===== src/rtl/mag_compare_seq.sv =====
// Sequential magnitude comparator: walks two unsigned operands two bits at a
// time from the MSB slice down and stops at the first unequal slice.
module mag_compare_seq #(
    parameter int WIDTH = 8
) (
    input  logic             clk,
    input  logic             rst_n,
    input  logic             start,
    input  logic             abort,
    input  logic [WIDTH-1:0] a,
    input  logic [WIDTH-1:0] b,
    output logic             busy,
    output logic             done,
    output logic             lt,
    output logic             eq,
    output logic             gt
);

    localparam int NS = WIDTH / 2;
    localparam int IW = (NS > 1) ? $clog2(NS) : 1;
    localparam logic [IW-1:0] IDX_TOP = IW'(NS - 1);

    typedef enum logic {
        IDLE = 1'b0,
        RUN  = 1'b1
    } state_t;

    state_t           state_q, state_d;
    logic [WIDTH-1:0] a_q, a_d;
    logic [WIDTH-1:0] b_q, b_d;
    logic [IW-1:0]    idx_q, idx_d;
    logic             done_q, done_d;
    logic             lt_q, lt_d;
    logic             eq_q, eq_d;
    logic             gt_q, gt_d;

    logic [1:0] sa, sb;
    logic       sl_l, sl_g, sl_e;

    // 2-bit slice compare on the slice currently addressed by idx
    always_comb begin
        sa   = a_q[{idx_q, 1'b0} +: 2];
        sb   = b_q[{idx_q, 1'b0} +: 2];
        sl_l = (~sa[1] & sb[1]) | (~sa[1] & ~sa[0] & sb[0]) | (~sa[0] & sb[1] & sb[0]);
        sl_g = (sa[1] & ~sb[1]) | (sa[1] & sa[0] & ~sb[0]) | (sa[0] & ~sb[1] & ~sb[0]);
        sl_e = (sa == sb);
    end

    always_comb begin
        state_d = state_q;
        a_d     = a_q;
        b_d     = b_q;
        idx_d   = idx_q;
        done_d  = 1'b0;
        lt_d    = lt_q;
        eq_d    = eq_q;
        gt_d    = gt_q;
        unique case (state_q)
            IDLE: begin
                if (start) begin
                    a_d     = a;
                    b_d     = b;
                    idx_d   = IDX_TOP;
                    state_d = RUN;
                end
            end
            RUN: begin
                // abort wins over the slice result and leaves results untouched
                if (abort) begin
                    state_d = IDLE;
                end else if (!sl_e) begin
                    lt_d    = sl_l;
                    gt_d    = sl_g;
                    eq_d    = 1'b0;
                    done_d  = 1'b1;
                    state_d = IDLE;
                end else if (idx_q == '0) begin
                    lt_d    = 1'b0;
                    gt_d    = 1'b0;
                    eq_d    = 1'b1;
                    done_d  = 1'b1;
                    state_d = IDLE;
                end else begin
                    idx_d = idx_q - 1'b1;
                end
            end
            default: state_d = IDLE;
        endcase
    end

    always_ff @(posedge clk or negedge rst_n) begin
        if (!rst_n) begin
            state_q <= IDLE;
            a_q     <= '0;
            b_q     <= '0;
            idx_q   <= '0;
            done_q  <= 1'b0;
            lt_q    <= 1'b0;
            eq_q    <= 1'b0;
            gt_q    <= 1'b0;
        end else begin
            state_q <= state_d;
            a_q     <= a_d;
            b_q     <= b_d;
            idx_q   <= idx_d;
            done_q  <= done_d;
            lt_q    <= lt_d;
            eq_q    <= eq_d;
            gt_q    <= gt_d;
        end
    end

    assign busy = (state_q == RUN);
    assign done = done_q;
    assign lt   = lt_q;
    assign eq   = eq_q;
    assign gt   = gt_q;

endmodule


===== config.mk =====
export PLATFORM = ihp-sg13g2
export DESIGN_NAME = mag_compare_seq
export DESIGN_NICKNAME = d
export VERILOG_FILES = /design/src/rtl/mag_compare_seq.sv
export SDC_FILE = /design/constraint.sdc
export NUM_CORES = 1
export LEC_CHECK = 0
export ABC_AREA = 1
export BUFFER_PORTS_ARGS = -buffer_cell sg13g2_buf_4
export CAP_MARGIN = 30
export CORE_UTILIZATION = 55
export DETAILED_ROUTE_END_ITERATION = 8
export MAX_ROUTING_LAYER = Metal4
export PLACE_DENSITY = 0.86
export SLEW_MARGIN = 20
export SYNTH_ARGS = -nofsm -noshare
export SYNTH_HDL_FRONTEND = slang
export SYNTH_SLANG_ARGS = --single-unit

===== constraint.sdc =====
create_clock -name clk -period 1.3 [get_ports clk]
set_input_delay 0.065 -clock clk [delete_from_list [all_inputs] [get_ports clk]]
set_output_delay 0.065 -clock clk [all_outputs]
set_load 0.02 [all_outputs]

* Word level (Yosys, flattened, before mapping) *
Index checks and enable logic that the tools add are counted.

word-level totals
  register bits = 23
  input bits = 20
  output and inout bits = 5
  word-level logic and storage cells = 60

operators by class
  add/subtract/negate cells = 1
  equality and inequality tests = 6
  shift operators = 2
  muxes and demuxes = 19
  bitwise gates (word level) = 20
  reductions and logical operators = 4

operator list
  cell                                              number
  indexed part select 8 x 4 -> 2 bit                2
  2-to-1 mux 1 bit                                  13
  AND 1 bit                                         10
  2-to-1 mux 2 bit                                  4
  != test 2 bit, second input constant              3
  inverter 1 bit                                    6
  != test 2 x 1 -> 1 bit, second input constant     2
  bitwise OR 1 bit                                  4
  one-hot mux 2 bit (2 select lines)                1
  AND reduction 4 bit                               1
  AND reduction 3 bit                               1
  equality test 2 bit                               1
  logical NOT 2 bit                                 1
  one-hot mux 1 bit (2 select lines)                1
  AND reduction 2 bit                               1
  subtractor 2 x 1 -> 2 bit, second input constant  1

* Longest topological paths before layout *
Gate-level depths: netlist of the first run.

  word-level depth = 7
  mapped depth = 12
  mapped depth without buffers = 12

* Least setup slack after synthesis of the first run *
No wires, ideal clock.

  path type = register to register
  from = register idx_q[0]
  to = register idx_q[1]
  library setup time = 0.119 ns
  data arrival time = 0.929 ns
  data required time = 1.181 ns
  slack = 0.252 ns
  stages on the path, launching flop included = 12
  path buffers = 1
  clock period less this slack = 1.048 ns
  cell sequence = dfrbpq_1 -> buf_16 -> nor2_2 -> nor3_1 -> nor2_1 -> nand2_1 -> nand2_2 -> nor2_2 -> nand3_1 -> nand2_2 -> nand2_1 -> nand2_1

between the ends
  word-level cells in the longest chain between the ends = 5
  elaborated cells on any way between the ends = 12
  classes of those cells = 1 x add/sub; 3 x eq/ne; 2 x shift; 4 x mux; 2 x reduce/logical

RTL lines
  element                                                                     RTL line  RTL
  start, declared                                                             31        logic [IW-1:0] idx_q, idx_d;
  start signal, assigned                                                      105       idx_q <= idx_d;
  branches (longest 5 deep; another with indexed part select 8 x 4 -> 2 bit)  -

Several ways; the timed one is not identified. The select of a mux whose other input is x is not followed.
A chain may end at the register's enable or synchronous reset.

* Worst setup path in the final report of the first run *
  from = register idx_q[0]
  to = register idx_q[0]

The elaborated chain is that of the path after synthesis.

==> results of run 1 <==
-- registers in the layout (all words and copies together) (netlist names) --
signal and cells:
a_q 8, b_q 8, busy 1, done 1, eq 1, gt 1, idx_q 2, lt 1
-- report_power, final --
group          internal, mW  switching, mW
sequential             1.40          0.158
clock                0.0792          0.141
combinational         0.593          0.637
total                  2.08          0.935
-- logic make-up (layout without fill, tap and decap cells) --
logic type | Yosys count | count (layout) | synth area share
AND/OR/NAND/NOR | 74 | 74 | 0.283
multiplexers | 16 | 16 | 0.131
AO/OA/AOI/OAI | 5 | 5 | 0.0204
buffers and inverters | 9 | 50 | 0.0588
flip-flops | 23 | 23 | 0.507
-- Yosys cell counts, types with 2 or more instances --
| master | n | share of area |
|---|---|---|
| dfrbpq_1 | 23 | 0.51 |
| nor2_1 | 7 | 0.023 |
| a21oi_1 | 3 | 0.012 |
| nand3_1 | 8 | 0.033 |
| mux2_1 | 16 | 0.13 |
| nor2b_1 | 6 | 0.024 |
| inv_1 | 3 | 0.0073 |
| o21ai_1 | 2 | 0.0082 |
| nand2_2 | 13 | 0.064 |
| nor2_2 | 3 | 0.015 |
| nand2_1 | 35 | 0.11 |
-- layer usage --
layer   global-route usage  part of all wire  up-vias
Metal2               0.162              0.52      421
Metal1                   -                 -      507
Metal4                   0             0.059        0
Metal3              0.0928              0.42       30
Metal5                   -                 0        -
-- area by class of cell --
cell class / count / area [sq um]
clock buffers: 5 / 45.4
repair buffers: 39 / 459
fillers: 190 / 1150
multi-input cells: 95 / 965
inverters: 5 / 45.4
flip-flops and latches: 23 / 1130
clock inverters: 1 / 5.44
-- critical path, delay by kind of cell, from the launching register on --
kind	cells	cell delay (ps)
buf+inv	1	120
flops	1	210
simple gates	11	740
-- final timing paths --
path / startpoint / to / cells after the start
worst min-delay path: a[2] / a_q[2]$_DFFE_PN0P_ / 2
worst max register to register: idx_q[0]$_DFFE_PN0P_ / idx_q[0]$_DFFE_PN0P_ / 12
worst max-delay path: idx_q[0]$_DFFE_PN0P_ / idx_q[0]$_DFFE_PN0P_ / 12
max in group asynchronous: rst_n / b_q[6]$_DFFE_PN0P_ / 2
worst min register to register: eq$_DFFE_PN0P_ / eq$_DFFE_PN0P_ / 2
min in group asynchronous: rst_n / a_q[1]$_DFFE_PN0P_ / 1
-- repair_timing --
action,in CTS,in global routing
setup buffers,0,4
endpoints found under the hold margin,0,0
gates resized for setup,0,3
setup endpoints to repair,0,7
==> impl_metrics.json, run 1 <==
{
  "drtIter0Drc": 51,
  "worstSetupStartpointType": "flop",
  "clock_skew_ps": 6.12,
  "ys_ff_latch": 23,
  "fin_crit_sh": 0.915,
  "gr-total-overflow": 0,
  "wl_metal2_mm": 1.94,
  "fin_ws_ps": 111,
  "start_util": 0.584,
  "vias_per_cell": 5.70,
  "syn_area_sq_mm": 0.00222,
  "relSlewSlack": 0.911,
  "place_area_sq_mm": 0.00257,
  "total_power_mw": 3.01,
  "slew_violations": 0,
  "placedCellCount": 158,
  "core_area_sq_mm": 0.00380,
  "crit_path_cell_trace": "buf_2 -> nand2_1 -> nand2_1 -> nor2b_1 -> nor2_1 -> nand2_2 -> nand2_2 -> nor2_2 -> nand3_1 -> nand2_2 -> nand2_1 -> nand2_1",
  "clk_latency_ps": 200,
  "cap_violations": 0,
  "io_pins": 25,
  "row_count": 16,
  "status": "finished, final reports clean",
  "port_buffers": 24,
  "finalSetupTns_ps": 0,
  "h-tree-depth": 2,
  "drt_first_pass_iters": 4,
  "clkSinkCount": 23,
  "holdWs_ps": 48.7,
  "max_clock_freq_mhz": 841,
  "grt_max_degree": 9,
  "syn_area_per_cell_sq_um": 17.5,
  "worstMarginPinSlew_ps": 223,
  "clk_pin_slew_worst_paths_ps": 70,
  "crit_fanout": 6,
  "setup_viol": 0,
  "metal4_length_um": 220,
  "final_design_area_no_fill_sq_mm": 0.00265,
  "netlist_instances": 127,
  "route.detailed.drc": 0,
  "cp_slowest_stage_delay_ps": 210,
  "antenna_cells": 0,
  "worst_path_max_delay_cell": "dfrbpq_2",
  "gp_congestion": 0.608,
  "path_class": "reg2reg",
  "irDropWorstVdd_mv": 9.06,
  "dieHeight_um": 98.6,
  "root_buffer": "buf_2",
  "dieArea_sq_mm": 0.00972,
  "tap_cells": 0,
  "route.detailed.wl_per_inst_um": 22.3,
  "leakage_nw": 89.2,
  "nets": 189,
  "gr-usage-all-layers": 0.0858,
  "hold_path.class": "in2reg",
  "yosysWarnings": 1,
  "finalCriticalPeriod_ps": 1190,
  "area_delta_synth_final_pct": 19.3,
  "final_hold_viol_count": 0,
  "die_w_um": 98.6,
  "via_count": 958,
  "routed-wl-metal3_mm": 1.58,
  "ys.flop_type": "dfrbpq_1",
  "grt_pass1_vias": 1029,
  "clock_path_buffers": 2,
  "power_density_mw_per_mm2": 1140,
  "ant_nets": 0,
  "drv_fanout": 0,
  "synth_cell_types": 19,
  "mostFrequentLayoutCells": "35 x nand2_1, 24 x buf_4, 21 x dfrbpq_1, 16 x mux2_1, 14 x buf_1",
  "cp.required_ps": 1390,
  "numCtsBuffers": 5,
  "antenna_found_initial": 0,
  "mostFrequentLayoutCell": "nand2_1",
  "worstSetupEndpointType": "flop",
  "cp.arrival_ps": 1280,
  "ys_seq_area_frac": 0.507,
  "layout.cells.non_filler": 168,
  "cts_tree": "built",
  "drt_wl_total_mm": 3.74,
  "pre_cts_ws_ps": 50.8,
  "drive_above_1_share": 0.304,
  "postCtsHoldBufs": 0,
  "dp_hpwl_mm": 3.04,
  "cpMostUsedCell": "nand2_1",
  "grt_pass1_wl_mm": 6.36,
  "r2r_slack_ps": 110,
  "fin_util": 0.697,
  "syn-num-nets": 147
}
(Power assumes the default switching activity.)
==> inputs of run 2 (changes only) <==
--- a/config.mk
+++ b/config.mk
@@ -7,7 +7,8 @@
 export LEC_CHECK = 0
 export ABC_AREA = 1
 export BUFFER_PORTS_ARGS = -buffer_cell sg13g2_buf_4
-export CAP_MARGIN = 30
+export CAP_MARGIN = 40
+export CORE_MARGIN = 20
 export CORE_UTILIZATION = 55
 export DETAILED_ROUTE_END_ITERATION = 8
 export MAX_ROUTING_LAYER = Metal4
==> impl_metrics.json, run 2 (synthesis gave the netlist of run 1 again) <==
{
  "grt_max_degree": 9,
  "port_buffers": 24,
  "p_sw_frac": 0.309,
  "tap_cells": 0,
  "mostFrequentLayoutCell": "nand2_1",
  "critPathCapture": "idx_q[1]$_DFFE_PN0P_",
  "clk_latency_ps": 200,
  "worstSetupEndpointType": "flop",
  "irDropWorstVdd_mv": 12.3,
  "reg2reg_to": "idx_q[1]$_DFFE_PN0P_",
  "dieArea_sq_mm": 0.0107,
  "drt_first_pass_iters": 4,
  "grt_pass1_vias": 976,
  "io_pins": 25,
  "postCtsHoldBufs": 0,
  "p_sw_uw": 926,
  "rr_startpoint": "idx_q[1]$_DFFE_PN0P_",
  "p_int_mw": 2.07,
  "nets": 184,
  "reg2reg_depth": 12,
  "p_comb_frac": 0.405,
  "cp.arrival_ps": 1280,
  "finalSetupTns_ps": 0,
  "drt_wl_total_mm": 3.66,
  "ant_nets": 0,
  "gr-total-overflow": 0,
  "row_count": 16,
  "mostFrequentLayoutCells": "34 x nand2_1, 25 x buf_4, 21 x dfrbpq_1, 16 x mux2_1, 14 x nand2_2",
  "place_area_sq_mm": 0.00256,
  "cap_violations": 0,
  "grt_pass1_wl_mm": 6.16,
  "route.detailed.wl_per_inst_um": 22.4,
  "area_delta_synth_final_pct": 18.4,
  "wl_metal2_mm": 1.95,
  "clock_path_buffers": 2,
  "status": "finished, final reports clean",
  "drv_fanout": 0,
  "metal4_length_um": 155,
  "fill_cells": 186,
  "startpoint": "idx_q[1]$_DFFE_PN0P_",
  "power_density_mw_per_mm2": 1140,
  "numCtsBuffers": 5,
  "root_buffer": "buf_2",
  "leakage_nw": 95.1,
  "cp.required_ps": 1390,
  "finalCriticalPeriod_ps": 1200,
  "routed-wl-metal3_mm": 1.55,
  "max_clock_freq_mhz": 836,
  "route.detailed.drc": 0,
  "fin_crit_sh": 0.920,
  "antenna_cells": 0,
  "cpMostUsedCell": "nand2_2",
  "gp_congestion": 0.627,
  "slew_violations": 0,
  "setup_viol": 0,
  "r2r_slack_ps": 100,
  "antenna_found_initial": 0,
  "final_design_area_no_fill_sq_mm": 0.00263,
  "drtIter0Drc": 59,
  "h-tree-depth": 2,
  "clkPwrFrac": 0.072,
  "path_class": "reg2reg",
  "core_area_sq_mm": 0.00383,
  "fin_ws_ps": 104,
  "worst_path_max_delay_cell": "dfrbpq_2",
  "final_hold_viol_count": 0,
  "drive_above_1_share": 0.337,
  "pre_cts_ws_ps": 65.3,
  "via_count": 914,
  "crit_path_cell_trace": "inv_8 -> buf_1 -> nand2_2 -> nor2b_1 -> nor2_1 -> nand2_2 -> nand2_2 -> nor2_2 -> nand3_1 -> nand2_2 -> nand2_1 -> nand2_1",
  "die_w_um": 104,
  "worstMarginPinSlew_ps": 227,
  "clkSinkCount": 23,
  "dieHeight_um": 104,
  "hold_path.class": "in2reg",
  "clk_pin_slew_worst_paths_ps": 70,
  "regArea_sq_mm": 0.00113,
  "clock_skew_ps": 6.95,
  "multi_input_area_sq_um": 973,
  "vias_per_cell": 5.61,
  "gr-usage-all-layers": 0.0740,
  "dp_hpwl_mm": 3.05,
  "worstSetupStartpointType": "flop",
  "reg_top3": "a_q x8, b_q x8, idx_q x2",
  "cp_slowest_stage_delay_ps": 250,
  "start_util": 0.580,
  "cts_tree": "built",
  "crit_fanout": 7,
  "p_seq_frac": 0.523,
  "relSlewSlack": 0.910
}
-- run 2: cell count changes in the layout (fill, tap and decap cells not counted), sizes merged --
| cell | delta |
|---|---|
| buf | -5 |
-- run 2: how the worst min path moves through the flow --
stage,from,to,slack [ps],cells after the start
after detailed placement,b[3],b_q[3]$_DFFE_PN0P_,260,2
after global placement,a[6],a_q[6]$_DFFE_PN0P_,260,2
after global routing,a[6],a_q[6]$_DFFE_PN0P_,20,2
after CTS,a[6],a_q[6]$_DFFE_PN0P_,50,2
after floorplan,rst_n,a_q[0]$_DFFE_PN0P_,160,0
final,a[7],a_q[7]$_DFFE_PN0P_,50,2
-- run 2: per-layer routing --
layer,part of all wire,vias to the layer above,GRT usage
Metal1,-,498,-
Metal2,0.53,393,0.139
Metal3,0.42,23,0.0787
Metal4,0.042,0,0.00275
Metal5,0,-,-
-- run 2: critical path, delay by kind of cell, from the launching register on --
family        cells  cell delay (ps)
buf+inv           2              150
flops             1              250
simple gates     10              690
-- run 2: cell type report --
cell class              count  share of cell area
clock buffers               5              0.0172
clock inverters             1             0.00207
inverters                   5              0.0172
multi-input cells          95               0.370
flip-flops and latches     23               0.430
repair buffers             34               0.164
-- run 2: power by group through the flow --
stage | Combinational (mW) | Clock, mW | Sequential, mW
floorplan | 0.952 | 0 | 1.55
global placement | 1.14 | 0 | 1.58
detailed placement | 1.18 | 0 | 1.58
CTS | 1.19 | 0.223 | 1.56
global route | 1.35 | 0.249 | 1.59
finish | 1.21 | 0.216 | 1.56
-- run 2: repair_timing --
item / in CTS / in global routing
resized for setup: 0 / 5
endpoints found under the setup margin: 0 / 6
setup buffers: 0 / 1
-- run 2: through the flow --
step	std cells	utilization	power (mW)	hold WS [ps]
floorplan	127	-	2.51	162
global placement	156	0.668	2.71	259
detailed placement	156	0.668	2.76	260
CTS	162	0.681	2.97	45.4
global route	163	0.687	3.19	24.8
finish	163	0.687	2.99	52.7
